### src/rtl/g_inv_pkg.sv
// g_inv_pkg: red-channel response table, widths and search state encoding for g_red_inv
package g_inv_pkg;
    localparam int PIX_W = 5;
    localparam int LOG_W = 8;
    localparam logic [LOG_W-1:0] CRF_RED [32] = '{
        8'h00, 8'h09, 8'h10, 8'h15, 8'h18, 8'h1C, 8'h1F, 8'h21,
        8'h23, 8'h26, 8'h27, 8'h29, 8'h2B, 8'h2C, 8'h2E, 8'h30,
        8'h32, 8'h34, 8'h36, 8'h38, 8'h39, 8'h3B, 8'h3D, 8'h3E,
        8'h40, 8'h41, 8'h43, 8'h44, 8'h46, 8'h48, 8'h4B, 8'h51
    };
    typedef enum logic [2:0] {IDLE, SET, CMP, RSET, RCMP, DONE} state_t;
endpackage

### src/rtl/g_red_inv_if.sv
// g_red_inv_if: target request and pixel result handshakes of g_red_inv
interface g_red_inv_if;
    import g_inv_pkg::*;
    logic             in_valid;
    logic             in_ready;
    logic [LOG_W-1:0] in_log;
    logic             out_valid;
    logic             out_ready;
    logic [PIX_W-1:0] out_pixel;
    modport master (output in_valid, in_log, out_ready, input in_ready, out_valid, out_pixel);
    modport slave  (input in_valid, in_log, out_ready, output in_ready, out_valid, out_pixel);
endinterface

### src/rtl/g_red_inv_rom.sv
// g_red_inv_rom: registered 32-entry red response ROM, frozen while clk_en is low
module g_red_inv_rom
    import g_inv_pkg::*;
(
    input  logic             clk,
    input  logic             clk_en,
    input  logic [PIX_W-1:0] addr,
    output logic [LOG_W-1:0] q
);
    always_ff @(posedge clk)
        if (clk_en) q <= CRF_RED[addr];
endmodule

### src/rtl/g_red_inv.sv
// g_red_inv: binary search over the red response ROM for the code matching a log-exposure target
module g_red_inv
    import g_inv_pkg::*;
#(
    parameter bit ROUND_NEAREST = 1'b1
) (
    input  logic        clk,
    input  logic        rst,
    input  logic        clk_en,
    g_red_inv_if.slave  bus
);
    state_t           state, nxt;
    logic [LOG_W-1:0] tgt, glo, rom_q;
    logic [PIX_W-1:0] res, pix, addr;
    logic [2:0]       k;
    logic             hit, up;

    g_red_inv_rom u_rom (.clk(clk), .clk_en(clk_en), .addr(addr), .q(rom_q));

    assign addr = (state == RSET) ? ((res == 5'd31) ? res : res + 5'd1) : (res | (5'd1 << k));
    assign hit  = rom_q <= tgt;
    // glo holds g(res) from the search, so rounding needs no second ROM read of res
    assign up   = (res != 5'd31) && (({1'b0, rom_q} - {1'b0, tgt}) < ({1'b0, tgt} - {1'b0, glo}));

    always_ff @(posedge clk)
        if (rst) state <= IDLE;
        else if (clk_en) state <= nxt;

    always_comb begin
        nxt = state;
        case (state)
            IDLE: nxt = bus.in_valid ? SET : IDLE;
            SET:  nxt = CMP;
            CMP:  nxt = (k != 3'd0) ? SET : (ROUND_NEAREST ? RSET : DONE);
            RSET: nxt = RCMP;
            RCMP: nxt = DONE;
            DONE: nxt = bus.out_ready ? IDLE : DONE;
            default: nxt = IDLE;
        endcase
    end

    always_comb begin
        bus.in_ready  = state == IDLE;
        bus.out_valid = state == DONE;
        bus.out_pixel = (state == DONE) ? res : pix;
    end

    always_ff @(posedge clk)
        if (rst) begin
            tgt <= '0;
            glo <= '0;
            res <= '0;
            pix <= '0;
            k   <= '0;
        end else if (clk_en) begin
            if (state == IDLE && bus.in_valid) begin
                tgt <= bus.in_log;
                glo <= '0;
                res <= '0;
                k   <= 3'd4;
            end
            if (state == CMP) begin
                if (hit) begin
                    res[k] <= 1'b1;
                    glo    <= rom_q;
                end
                if (k != 3'd0) k <= k - 3'd1;
            end
            if (state == RCMP && up) res <= res + 5'd1;
            if (state == DONE && bus.out_ready) pix <= res;
        end
endmodule
### src/flat_wrapper.sv
// flat-port wrapper written by rule: the top's interface ports become plain ports
module g_red_inv_flat import g_inv_pkg::*;
#(
    parameter bit ROUND_NEAREST = 1'b1
)
  (clk, rst, clk_en, bus_in_valid, bus_in_log, bus_out_ready, bus_in_ready, bus_out_valid, bus_out_pixel);
  g_red_inv_if bus_i ();
  input  logic clk;
  input  logic rst;
  input  logic clk_en;
  input wire logic [$bits(bus_i.in_valid)-1:0] bus_in_valid;
  input wire logic [$bits(bus_i.in_log)-1:0] bus_in_log;
  input wire logic [$bits(bus_i.out_ready)-1:0] bus_out_ready;
  output wire logic [$bits(bus_i.in_ready)-1:0] bus_in_ready;
  output wire logic [$bits(bus_i.out_valid)-1:0] bus_out_valid;
  output wire logic [$bits(bus_i.out_pixel)-1:0] bus_out_pixel;
  assign bus_i.in_valid = bus_in_valid;
  assign bus_i.in_log = bus_in_log;
  assign bus_i.out_ready = bus_out_ready;
  assign bus_in_ready = bus_i.in_ready;
  assign bus_out_valid = bus_i.out_valid;
  assign bus_out_pixel = bus_i.out_pixel;
  g_red_inv #(.ROUND_NEAREST(ROUND_NEAREST)) u_core (.clk(clk), .rst(rst), .clk_en(clk_en), .bus(bus_i));
endmodule
### config.mk
export PLATFORM = asap7
export DESIGN_NAME = g_red_inv_flat
export DESIGN_NICKNAME = d
export VERILOG_FILES = /design/src/rtl/g_inv_pkg.sv /design/src/rtl/g_red_inv_if.sv /design/src/rtl/g_red_inv_rom.sv /design/src/rtl/g_red_inv.sv /design/src/flat_wrapper.sv
export SDC_FILE = /design/constraint.sdc
export NUM_CORES = 1
export LEC_CHECK = 0
export BUFFER_PORTS_ARGS = -buffer_cell BUFx2_ASAP7_75t_R
export CAP_MARGIN = 20
export CORE_UTILIZATION = 65
export CORNER = BC
export CTS_BUF_LIST = BUFx2_ASAP7_75t_R
export DETAILED_ROUTE_END_ITERATION = 8
export HOLD_SLACK_MARGIN = 15.0
export PLACE_DENSITY = 0.88
export SLEW_MARGIN = 20
export SYNTH_ARGS = -nofsm -noshare
export SYNTH_HDL_FRONTEND = slang
export SYNTH_HIERARCHICAL = 1
export SYNTH_MINIMUM_KEEP_SIZE = 0
export SYNTH_SLANG_ARGS = --single-unit
### constraint.sdc
# times in ps, capacitances in fF
create_clock -name clk -period 664 [get_ports clk]
set_clock_uncertainty 10 [all_clocks]
set_input_delay 99.6 -clock clk [delete_from_list [all_inputs] [get_ports clk]]
set_output_delay 99.6 -clock clk [all_outputs]
set_load 1 [all_outputs]
Word-level counts from Yosys, hierarchy flattened
Memories as Yosys holds them, arrays and structs flattened. A register that Yosys moved wholly into a read port is not among the register bits.
Index checks and enable logic that the tools add are counted.

storage, ports and cells
  register bits after elaboration = 32
  input port bits = 13
  memory bits (read-only) = 256
  logic and storage cells = 56
  memories = 1
  output and inout bits = 7

operators by class
  shift-type cells = 1
  equal/unequal tests = 7
  reduce and logical (&&, ||, !) cells = 9
  muxes and demuxes = 21
  order comparisons = 4
  bitwise operators = 3
  add/subtract/negate cells = 4

memories
  memory            words  width  rd ports  clocked after memory_dff  write ports  line                 RTL
  (name not given)  32     8      1         1                         0            g_red_inv_rom.sv:11  if (clk_en) q <= CRF_RED[addr];

operators by type and width
  cell                                                                   number
  5-bit 2-to-1 mux                                                       9
  8-bit 2-to-1 mux                                                       3
  3-bit case mux with 6 select lines                                     1
  8-bit by 8-bit subtractor with 9-bit output                            2
  3-bit 2-to-1 mux                                                       4
  5-bit bitwise OR                                                       2
  9-bit < comparator                                                     1
  8-bit less-or-equal comparator                                         1
  3-bit by 2-bit equality test with 1-bit output, second input constant  2
  3-bit equality test, second input constant                             2
  5-bit inverter with 6-bit output                                       1
  5-bit by 1-bit adder with 5-bit output, second input constant          1
  5-bit equality test, second input constant                             1
  1-bit logical AND                                                      5
  5-bit != test, second input constant                                   1
  1-bit by 3-bit << shifter with 5-bit output, first input constant      1
  3-bit by 4-bit < comparator with 1-bit output, second input constant   1
  2-bit AND reduction                                                    2
  1-bit demux with 3-bit select                                          1
  3-bit by 1-bit equality test with 1-bit output, second input constant  1
  3-bit by 1-bit >= comparator with 1-bit output, second input constant  1
  3-bit zero test                                                        1
  3-bit nonzero test                                                     1
  3-bit by 1-bit subtractor with 3-bit output, second input constant     1
  2 further kinds                                                        3

Depth between registers and ports, before layout
Gate-level depths: netlist of run 1.

  depth after elaboration = 9
  depth in mapped cells = 15
  mapped depth without buffers = 15

Cells and area by module
The synthesis of run 1 kept the hierarchy.

by module, submodules not included
  module         times used  area an instance (um^2)  cells each  sequential area each (um^2)
  g_red_inv      1           41.232                   350         9.331
  g_red_inv_rom  1           9.229                    80          2.041

Worst setup path before layout of run 1
OpenSTA, ideal clock, no wires.

  kind = reg-to-reg
  from = reg u_core.tgt[1]
  to = reg u_core.res[3]
  cell stages (with the launch flop) = 15
  arrival time = 333.7 ps
  slack = 305.4 ps
  setup time = 14.9 ps
  path buffers = 0
  clock period less this slack = 358.6 ps
  data required time = 639.1 ps
  path through = DFFHQNx1 -> INVx1 -> FAx1 -> FAx1 -> XNOR2x2 -> INVx1 -> AND3x1 -> OA21x2 -> NOR2x1 -> AO221x1 -> AO32x1 -> AO211x2 -> NAND2x2 -> AND5x1 -> OR4x2

on the way
  word-level cells in the longest chain between the ends = 5
  elaborated cells between the ends (all ways) = 9
  classes of those cells = add/sub (2); order compare (2); mux (3); reduce/logical (2)

RTL lines
  what                                         line             RTL
  start, declared                              g_red_inv.sv:13  logic [LOG_W-1:0] tgt, glo, rom_q;
  start signal, assigned                       g_red_inv.sv:57  tgt <= bus.in_log;
  8-bit by 8-bit subtractor with 9-bit output  g_red_inv.sv:23  assign up = (res != 5'd31) && (({1'b0, rom_q} - {1'b0, tgt}) < ({1'b0, tgt} - {1'b0, glo}));
  9-bit < comparator                           g_red_inv.sv:23
  1-bit logical AND                            g_red_inv.sv:23
  1-bit logical AND                            g_red_inv.sv:69  if (state == RCMP && up) res <= res + 5'd1;
  5-bit 2-to-1 mux *                           g_red_inv.sv:69
  end signal, assigned                         g_red_inv.sv:69
  end, declared                                g_red_inv.sv:14  logic [PIX_W-1:0] res, pix, addr;

Mark *: on every way between the ends. The rest lies on a longest branch, timed or not.
A chain may end at the register's enable or synchronous reset.

Final worst setup path of run 1
  from = reg u_core.tgt[0]
  to = reg u_core.res[3]

Same word-level chain as after synthesis.

==> metrics.md, run 1 <==
| Metric | Value |
|---|---|
| Status | complete, no violations |
| Final-stage net count | 444 |
| Power Density | 4550 mW/mm2 |
| Critical path class | reg2reg |
| Die area | 117 um2 |
| H-tree depth | 2 |
| Fill cell count | 426 |
| R2r startpoint | u_core/tgt[0]$_SDFFE_PP0P_ |
| Area of the multi-input gates | 33.9 um2 |
| Synth Cell Area | 50.5 um2 |
| Endpoints failing setup | 0 |
| Sequential share of the synthesized area | 22.5% |
| CTS buffer count | 5 |
| Grt total ovfl | 0 |
| Initial drt markers | 104 |
| Post-DR vias/cell | 7.67 |
| Clock transition at the registers of the reported paths | 29 ps |
| Final hold viol count | 0 |
| Post-CTS setup buffer count | 0 |
| PnR Total Power | 0.000234 W |
| DR WL/cell | 1.90 um |
| DRC Markers | 0 |
| CTS resizes | 0 |
| Slew Viols, Final | 0 |
| Most common cell after layout, fill and taps aside | INVx1 |
| Most frequent cells in the layout | INVx1, DFFHQNx1, OA21x2, AO21x1 |
| Crit start category | register |
| GRT Util Overall | 10.2% |
| Max_cap viols | 0 |
| Worst reg-to-reg path cell count | 14 |
| Skew-Pair Late Insertion Delay | 40 ps |
| Die Ht | 10.8 um |
| Dpl hpwl | 692 um |
| Worst Tran Pin Value | 146 ps |
| Post-synth ARST share | 0% |
| Mapped Nets | 446 |
| Worst slew margin | 54.4% |
| CTS Buffer Depth | 2 |
| Synth Warn # | 34 |
| # rows | 32 |
| Port-buffer cells | 19 |
| Flops & latches, synth | 39 |
| Mean Syn Cell Area | 0.117 um2 |
| Final Critical Period | 379 ps |
| Hold WC Path Type | reg2reg |
| Critical Path RT | 687 ps |
| Clock root buffer | BUFx2 |
| Share of cells above drive strength 1 | 41.5% |
| Post-Syn Instances | 430 |
| Fmax | 2640 MHz |
| Post-Layout Cell Count | 493 |
| Core outline area | 75.6 um2 |
| CTS Hold Bufs | 0 |
| Starting Density | 66.8% |
| Worst setup path endpoint | u_core/res[3]$_SDFFE_PP0P_ |
| Die width | 10.8 um |
| N_diodes | 0 |
| Tcrit/Tclk final | 57.2% |
| TritonCTS clock tree | done |
| Final WL | 937 um |
| Max rail drop VDD | 0.00125 V |
| Final Wtd Congestion | 0.608 |
| Vias | 3779 |
| First-pass GRT wire length | 1.53 mm |
| FF-to-FF setup slack | 285 ps |
| CP Capture Type | register |
| Unique masters post-synth | 46 |
| Vias in the first global route | 3459 |
| Leak Pwr | 35.7 nW |
| TritonRoute pass-1 iters | 4 |
| Post-DRT Antenna Nets | 0 |
| Ports | 20 |
| Final core occ | 68.1% |
| Unrepaired setup endpoints after global routing | false |
| Reg-to-Reg End | u_core/res[3]$_SDFFE_PP0P_ |
| Largest net degree at the start of global routing | 35 |
| Worst-path fanout max | 7 |
| Post-synth top flop | DFFHQNx1 |
| Area grow syn2layout | 2.02% |
| Critical path origin | u_core/tgt[0]$_SDFFE_PP0P_ |
| Crit path arrival time | 403 ps |
| Clock Sinks | 39 |
| Register area | 11.4 um2 |
| Setup_tns | 0 ps |
| Placed instance count | 485 |
## Yosys cell counts, types with 15 or more instances
cell | n | area (um2)
INVx1 | 48 | 2.10
DFFHQNx1 | 39 | 11.4
AO21x1 | 33 | 2.89
OA21x2 | 33 | 3.37
OA211x2 | 24 | 2.80
AND2x2 | 23 | 2.01
OR3x1 | 23 | 2.01
AND3x1 | 22 | 1.92
XNOR2x2 | 21 | 3.37
BUFx2 | 19 | 1.39
NAND2x1 | 19 | 1.66
NOR2x1 | 19 | 1.66
OR2x2 | 15 | 1.31
## critical path, stage by stage, from the launching register on
cell      delay (ps)
DFFHQNx1          56
NAND2x1           24
FAx1              26
FAx1              32
XNOR2x2           35
INVx1             11
AND3x1            18
OA21x2            16
NOR2x1             8
AO221x1           24
AO32x1            24
AO211x2           23
NAND2x2           18
AND5x1            31
OR4x2             14
## logic make-up (layout without fill, tap and decap cells)
kind of cell             Yosys count  count (layout)  synth area share [%]
flip-flops                        39              39                  22.5
other                              1               1                0.0867
XOR/XNOR                          27              27                  8.61
adder cells (fa/ha/maj)           13              13                  3.81
AO/OA/AOI/OAI                    131             131                  29.3
buffers and inverters             80              79                  10.3
AND/OR/NAND/NOR                  139             139                  25.4
## through the flow
| stage | instance area (um2) | hold WS [ps] | worst slack (ps) |
|---|---|---|---|
| floorplan | 50.5 | 24.6 | 305 |
| global placement | 50.9 | 25.6 | 294 |
| detailed placement | 50.9 | 25.8 | 286 |
| CTS | 51.5 | 26.7 | 286 |
| global route | 51.5 | 28.5 | 274 |
| finish | 51.5 | 26.7 | 285 |
## flip-flops by register name, summed over array words and instances (netlist names)
name,count
u_core/res,5
u_core/pix,5
u_core/glo,8
u_core/state,3
u_core/k,3
u_core/tgt,8
u_core/u_rom/q,7
## routing by layer
metal	vias up	global-route usage (%)	routed length, um
M1	1483	-	-
M3	207	20.9	469
M2	2065	24.1	370
M5	0	2.19	20
M6	0	0	0
M7	-	0	0
M4	24	1.89	78
## report_power, final
part           internal [W]  leakage [nW]  total (W)  switching [W]
Clock             0.0000122         0.332  0.0000447      0.0000325
Combinational     0.0000462          29.0  0.0000895      0.0000433
Sequential        0.0000942          6.36   0.000100     0.00000580
Total              0.000153          35.7   0.000234      0.0000816
## how the worst min path moves through the flow
stage                                      startpoint                     endpoint  slack [ps]  cells past startpoint
after floorplan           u_core/u_rom/q[4]$_DFFE_PP_  u_core/u_rom/q[4]$_DFFE_PP_          25                      1
after global routing      u_core/u_rom/q[4]$_DFFE_PP_  u_core/u_rom/q[4]$_DFFE_PP_          29                      1
after global placement    u_core/u_rom/q[4]$_DFFE_PP_  u_core/u_rom/q[4]$_DFFE_PP_          26                      1
final                     u_core/u_rom/q[4]$_DFFE_PP_  u_core/u_rom/q[4]$_DFFE_PP_          27                      1
after CTS                 u_core/u_rom/q[4]$_DFFE_PP_  u_core/u_rom/q[4]$_DFFE_PP_          27                      1
after detailed placement  u_core/u_rom/q[4]$_DFFE_PP_  u_core/u_rom/q[4]$_DFFE_PP_          26                      1
## final cells by class
type,instances,share of cell area (%)
Sequential cell,39,22.1
Multi-Input combinational cell,310,65.8
Tap cell,64,3.63
Tie cell,1,0.0850
Clock inverter,3,0.368
Clock buffer,5,0.708
Timing Repair Buffer,19,2.69
Inverter,52,4.64
Power figures use the tool's default switching activity.
==> run 2: changes to the inputs <==
ABC_AREA = 1   (was unset)
CORE_UTILIZATION = 64   (was 65)
PLACE_DENSITY = 0.87   (was 0.88)
clock period = 360 ps   (was 664 ps; I/O delays follow)
==> run 2 against run 1 <==
Compared with the run above:
- routed wire length down 7.9%
- non-clock buffer count up 10
- design area up 10%
- clock-buffer cell count unchanged
- sequential power up 97%
- synthesized area up 8.5%
- critical endpoint is now u_core/res[4]$_SDFFE_PP0P_
- largest cell class unchanged
==> metrics.md, run 2 <==
| Metric | Value |
|---|---|
| Largest cells by area after synthesis | DFFHQNx1, NAND2x1, NOR2x1 |
| Die area | 126 um2 |
| Worst reg-to-reg path cell count | 16 |
| Commonest cells in the netlist | NAND2x1, INVx1, NOR2x1 |
| Fraction of synthesized cell area in xor and xnor cells | 9.24% |
| Worst Tran Pin Value | 110 ps |
| N_diodes | 0 |
| Power Density | 11200 mW/mm2 |
| Critical Path RT | 380 ps |
| Max rail drop VDD | 0.00325 V |
| Crit path arrival time | 362 ps |
| Dpl hpwl | 705 um |
| Unrepaired setup endpoints after global routing | false |
| Fin area | 56.8 um2 |
| Hold WC Path Type | in2reg |
| Simple logic cell fraction of the synthesized area | 28.3% |
| FF-to-FF setup slack | 18 ps |
| Leak Pwr | 38.7 nW |
| CP Cell Sequence | INVx1, NAND2x1, FAx1, FAx1, BUFx3, AOI21x1, OAI21x1, NAND2x1, NAND3x1, OAI21x1, AOI21x1, OAI21x1, BUFx3, AOI21x1, NAND2x1, AOI21x1 |
| CP Capture Type | register |
| Die Ht | 11.2 um |
| TritonCTS clock tree | done |
| R2r startpoint | u_core/glo[0]$_SDFFE_PP0P_ |
| Crit start category | register |
| Most common cell after layout, fill and taps aside | NAND2x1 |
| Min Hold Slack | 18.8 ps |
| Switch share | 44.0% |
| CTS buffer count | 5 |
| Worst hold path startpoint | rst |
| Tcrit/Tclk final | 95.1% |
| Synth Warn # | 34 |
| Clock share of power | 13.1% |
| Synth Cell Area | 54.7 um2 |
| CP most frequent cell | AOI21x1 |
| Post-DRT Antenna Nets | 0 |
| First-pass GRT wire length | 1.49 mm |
| Worst slew margin | 65.5% |
| Gr busiest metal | M2 |
| Max_cap viols | 0 |
| Post-Syn Instances | 482 |
| Ports | 20 |
| CTS resizes | 0 |
| Core outline area | 81.8 um2 |
| Worst Hold End | u_core/res[1]$_SDFFE_PP0P_ |
| Fill cell count | 447 |
| M4 usage | 1.26% |
| Vias | 3772 |
| GRT Util Overall | 8.85% |
| Area grow syn2layout | 3.70% |
| DRC Markers | 0 |
| Largest net degree at the start of global routing | 25 |
| Status | complete, no violations |
| TritonRoute pass-1 iters | 2 |
| DR WL/cell | 1.54 um |
| Compound-cell area share of the yosys netlist | 28.2% |
| Grt total ovfl | 0 |
| Count leader, synth | NAND2x1 |
| Max stage delay on crit path | 49 ps |
| Worst-path fanout max | 4 |
| Largest family of logic cells by synthesized area | simple AND/OR/NAND/NOR gates |
| Share of cells above drive strength 1 | 27.6% |
| Initial drt markers | 50 |
| Reg power frac | 30.9% |
| # rows | 33 |
| NetSw | 0.000280 W |
| Adder-cell share of the synthesized area | 1.84% |
| Final-stage net count | 508 |
| Critical path class | reg2reg |
| Internal power | 0.000357 W |
| Highest-delay cell along the critical path | FAx1 |
| Area leader, netlist | DFFHQNx1 |
| Global Route M3 Usage | 19.0% |
| Mean Syn Cell Area | 0.114 um2 |
| Area after DPL | 55.8 um2 |
| Fmax | 2920 MHz |
| Mapped Nets | 498 |
| Reg-to-Reg End | u_core/res[4]$_SDFFE_PP0P_ |
| Final hold viol count | 0 |
| Dpl ws | 0.366 ps |
| Largest regs | u_core/glo (8), u_core/tgt (8), u_core/u_rom/q (7) |
| H-tree depth | 2 |
| Setup_tns | 0 ps |
| Die width | 11.2 um |
| Clock root buffer | BUFx2 |
| Combinational power share | 56.0% |
| Final Wtd Congestion | 0.550 |
| Final Critical Period | 342 ps |
| Synth top area share | 20.8% |
| Final WL | 863 um |
| Skew-Pair Late Insertion Delay | 41 ps |
| Clock Sinks | 39 |
| Starting Density | 66.9% |
| Worst Hold Depth | 2 |
| Sequential share of the synthesized area | 20.8% |
| Most frequent cells in the layout | NAND2x1, INVx1, NOR2x1 |
| Unique masters post-synth | 42 |
| Post-synth top flop | DFFHQNx1 |
| Slew Viols, Final | 0 |
| Post-synth ARST share | 0% |
| Post-DR vias/cell | 6.75 |
| Flops & latches, synth | 39 |
| Vias in the first global route | 3465 |
| Port-buffer cells | 19 |
| Endpoints failing setup | 0 |
| CTS Buffer Depth | 2 |
| Clock transition at the registers of the reported paths | 30 ps |
| Fraction of M2 tracks used by global routing | 20.2% |
| Final WS setup | 17.7 ps |
## run 2: cell count changes in the layout (fill, tap and decap cells not counted), sizes merged, moves of 18 or more
cell	previous run	this run
NAND2	21	74
AOI21	2	36
OR3	23	2
NOR2	20	54
OA21	33	15
INV	55	77
## run 2: what timing repair did
action / CTS / global route
pin swaps: 1 / 2
setup buffers: 1 / 3
hold buffers: 0 / 0
endpoints found under the setup margin: 4 / 4
## run 2: metrics by stage
| stage | instances | total power (W) | util [%] |
|---|---|---|---|
| after floorplan | 482 | 0.000540 | - |
| after global placement | 547 | 0.000553 | 68.2 |
| after detailed placement | 547 | 0.000558 | 68.2 |
| after CTS | 556 | 0.000637 | 69.1 |
| after global routing | 559 | 0.000661 | 69.4 |
| final | 559 | 0.000638 | 69.4 |
## run 2: power by group through the flow
| stage | Clock [W] | Combinational, W | Sequential [W] |
|---|---|---|---|
| after global placement | 0 | 0.000350 | 0.000203 |
| after detailed placement | 0 | 0.000354 | 0.000204 |
| after global routing | 0.0000881 | 0.000375 | 0.000198 |
| after CTS | 0.0000840 | 0.000356 | 0.000197 |
| final | 0.0000837 | 0.000357 | 0.000197 |
| after floorplan | 0 | 0.000341 | 0.000198 |
## run 2: cells by family after synthesis
group / Yosys count
xor+xnor: 31
buf+inv: 100
flops: 39
fa+ha+maj: 6
simple gates: 167
other cells: 1
compound gates: 138
## run 2: critical path: cells and delay by family (launching register included)
| kind | cells | cell delay (ps) |
|---|---|---|
| adder cells (fa/ha/maj) | 2 | 83 |
| AO/OA/AOI/OAI | 7 | 82 |
| buffers and inverters | 3 | 55 |
| AND/OR/NAND/NOR | 4 | 51 |
| flip-flops | 1 | 48 |
## run 2: worst max path at each step
stage / slack (ps) / from / end / depth (start not counted)
2_1_floorplan: 12 / u_core/tgt[1]$_SDFFE_PP0P_ / u_core/res[3]$_SDFFE_PP0P_ / 14
3_3_place_gp: 7 / u_core/glo[0]$_SDFFE_PP0P_ / u_core/res[1]$_SDFFE_PP0P_ / 15
3_5_place_dp: 0.4 / u_core/glo[0]$_SDFFE_PP0P_ / u_core/res[4]$_SDFFE_PP0P_ / 15
4_1_cts: 9 / u_core/glo[0]$_SDFFE_PP0P_ / u_core/res[4]$_SDFFE_PP0P_ / 16
5_1_grt: 4 / u_core/glo[0]$_SDFFE_PP0P_ / u_core/res[4]$_SDFFE_PP0P_ / 16
6_report: 18 / u_core/glo[0]$_SDFFE_PP0P_ / u_core/res[4]$_SDFFE_PP0P_ / 16
## run 2: final cells by class
type | count | area, um2 | share of cell area (%)
tie cells | 1 | 0.0437 | 0.0771
repair buffers | 29 | 2.26 | 3.98
clock inverters | 3 | 0.233 | 0.411
flip-flops and latches | 39 | 11.4 | 20.0
well taps | 66 | 1.92 | 3.39
inverters | 74 | 3.56 | 6.27
multi-input cells | 342 | 37.0 | 65.2
clock buffers | 5 | 0.365 | 0.642
## run 2: per-layer routing
layer  vias to the layer above  wire length, um
M7                           -                0
M6                           0                0
M5                           0               22
M4                          23               64
M3                         175              450
M2                        2031              326
M1                        1543                -
==> run 3: changes to the inputs <==
--- a/config.mk
+++ b/config.mk
@@ -8,5 +8,4 @@
 export ABC_AREA = 1
 export BUFFER_PORTS_ARGS = -buffer_cell BUFx2_ASAP7_75t_R
-export CAP_MARGIN = 20
 export CORE_UTILIZATION = 64
 export CORNER = BC
==> constraint.sdc (replaced) <==
# times in ps, capacitances in fF
create_clock -name clk -period 380 [get_ports clk]
set_clock_uncertainty 10 [all_clocks]
set_input_delay 57 -clock clk [delete_from_list [all_inputs] [get_ports clk]]
set_output_delay 57 -clock clk [all_outputs]
set_load 2 [all_outputs]
==> run 3 against run 2 <==
Compared with the run above:
- non-clock buffer count fell by 6
- sequential power fell by 5%
- combinational power fell by 6.4%
- global-route usage fell by 0.20 points
- sequential share of layout area rose by 0.20 points
- worst hold slack improved by 5.0 ps
- routed wire length fell by 2.0%
- clock-buffer cell count did not move
- design area fell by 0.98%
- first-iteration DRC count rose by 26%
- critical path type unchanged
- critical endpoint is now u_core/res[1]$_SDFFE_PP0P_
- largest cell class unchanged
- largest power group unchanged
==> metrics.md, run 3 (synthesis gave the netlist of run 2 again) <==
| Metric | Value |
|---|---|
| Status | complete, no violations |
| Post-CTS setup buffer count | 0 |
| Dpl hpwl | 703 um |
| Most common cell after layout, fill and taps aside | NAND2x1 |
| Worst-path fanout max | 6 |
| GRT Util Overall | 8.64% |
| # rows | 33 |
| Grt total ovfl | 0 |
| TritonRoute pass-1 iters | 3 |
| TritonCTS clock tree | done |
| CP Cell Sequence | INVx1, NAND2x1, FAx1, FAx1, NAND3x1, OAI21x1, NAND2x1, AOI21x1, OAI21x1, AOI21x1, OAI21x1, INVx4, NAND2x1, NAND2x1, AOI21x1 |
| Area of the multi-input gates | 37.0 um2 |
| Max rail drop VDD | 0.00312 V |
| Highest-delay cell along the critical path | FAx1 |
| Unrepaired setup endpoints after global routing | false |
| H-tree depth | 2 |
| Delay-heaviest family, CP | adder cells |
| DRC Markers | 0 |
| Max_cap viols | 0 |
| Final Critical Period | 364 ps |
| Area grow syn2layout | 2.69% |
| Power Density | 10600 mW/mm2 |
| Worst path bufs/invs | 2 |
| Worst Hold Depth | 2 |
| N_diodes | 0 |
| Post-DR vias/cell | 6.70 |
| Vias in the first global route | 3447 |
| Leak Pwr | 38.0 nW |
| Final WL | 846 um |
| Largest net degree at the start of global routing | 25 |
| Worst slew margin | 61.4% |
| Clock root buffer | BUFx2 |
| Initial drt markers | 63 |
| Port-buffer cells | 19 |
| Register area | 11.4 um2 |
| CP most frequent cell | NAND2x1 |
| Worst Hold End | u_core/glo[4]$_SDFFE_PP0P_ |
| Reg-to-Reg End | u_core/res[1]$_SDFFE_PP0P_ |
| Final hold viol count | 0 |
| R2r startpoint | u_core/glo[0]$_SDFFE_PP0P_ |
| CTS Hold Bufs | 0 |
| Slew Viols, Final | 0 |
| Final-stage net count | 502 |
| Final Wtd Congestion | 0.524 |
| Clock Sinks | 39 |
| Critical path class | reg2reg |
| Worst Tran Pin Value | 123 ps |
| CTS Buffer Depth | 2 |
| Hold WC Path Type | in2reg |
| FF-to-FF setup slack | 16 ps |
| DR WL/cell | 1.53 um |
| CTS resizes | 0 |
| Fmax | 2750 MHz |
| Skew-Pair Late Insertion Delay | 40 ps |
| Starting Density | 66.9% |
| Ports | 20 |
| Tcrit/Tclk final | 95.7% |
| Worst hold path startpoint | rst |
| CP Capture Type | register |
| Endpoints failing setup | 0 |
| Most frequent cells in the layout | NAND2x1, INVx1, NOR2x1 |
| Largest regs | u_core/glo (8), u_core/tgt (8), u_core/u_rom/q (7) |
| Fill cell count | 448 |
| Max stage delay on crit path | 67 ps |
| CTS buffer count | 5 |
| Share of cells above drive strength 1 | 26.7% |
| First-pass GRT wire length | 1.45 mm |
| Core outline area | 81.8 um2 |
| Die area | 126 um2 |
| Critical Path RT | 399 ps |
| Vias | 3706 |
| Placed instance count | 545 |
| Crit path arrival time | 383 ps |
| Clock transition at the registers of the reported paths | 29 ps |
| Post-DRT Antenna Nets | 0 |
| Die width | 11.2 um |
| Setup_tns | 0 ps |
| Die Ht | 11.2 um |
| Post-Layout Cell Count | 553 |
| Worst reg-to-reg path cell count | 15 |
| Min Hold Slack | 23.8 ps |
| Crit start category | register |
-- run 3: cell types whose count changed in the layout (fill, tap and decap cells not counted) --
cell / before / now
BUFx3: 10 / 4
INVx2: 8 / 9
INVx4: 4 / 3
-- run 3: metrics by stage --
step / cell area, um2 / power (W) / utilization [%] / setup slack (ps)
6_report: 56.2 / 0.000597 / 68.7 / 16.3
5_1_grt: 56.2 / 0.000618 / 68.7 / 3.92
4_1_cts: 56.2 / 0.000598 / 68.7 / 17.8
3_5_place_dp: 55.6 / 0.000527 / 68.0 / 20.7
3_3_place_gp: 55.6 / 0.000523 / 68.0 / 27.0
2_1_floorplan: 54.7 / 0.000512 / - / 31.8
-- run 3: worst max-delay path by stage --
stage | start | to | slack, ps | cells after the start
floorplan | u_core/tgt[1]$_SDFFE_PP0P_ | u_core/res[3]$_SDFFE_PP0P_ | 32 | 14
global placement | u_core/glo[0]$_SDFFE_PP0P_ | u_core/res[2]$_SDFFE_PP0P_ | 27 | 15
detailed placement | u_core/glo[0]$_SDFFE_PP0P_ | u_core/res[2]$_SDFFE_PP0P_ | 21 | 15
CTS | u_core/glo[0]$_SDFFE_PP0P_ | u_core/res[2]$_SDFFE_PP0P_ | 18 | 15
global route | u_core/glo[0]$_SDFFE_PP0P_ | u_core/res[3]$_SDFFE_PP0P_ | 4 | 15
finish | u_core/glo[0]$_SDFFE_PP0P_ | u_core/res[1]$_SDFFE_PP0P_ | 16 | 15
-- run 3: per-layer routing --
metal,vias to the layer above,track usage (%),wire [um]
M4,23,1.26,54
M1,1532,-,-
M2,2003,19.0,324
M3,148,19.2,444
M6,0,0,0
M7,-,0,0
M5,0,2.08,22
-- run 3: area by class of cell --
| class | instances | area share, % |
|---|---|---|
| multi-input cells | 342 | 65.8 |
| flip-flops and latches | 39 | 20.2 |
| inverters | 74 | 6.33 |
| well taps | 66 | 3.42 |
| repair buffers | 23 | 3.09 |
| clock buffers | 5 | 0.649 |
| clock inverters | 3 | 0.363 |
| tie cells | 1 | 0.0778 |
-- run 3: power by group --
group / switching, W / leakage (nW) / total (W) / internal [W]
registers: 0.0000134 / 6.32 / 0.000187 / 0.000174
logic: 0.000194 / 31.3 / 0.000334 / 0.000140
clock network: 0.0000543 / 0.348 / 0.0000757 / 0.0000214
total: 0.000262 / 38.0 / 0.000597 / 0.000335
-- run 3: worst register-to-register path, delay by kind of cell, from the launching register on --
kind                       cells  stage delay [ps]
and+or+nand+nor                5               75
buffers and inverters          2               31
AOI/OAI and AO/OA              6               86
adders and majority gates      2              102
DFF                            1               48
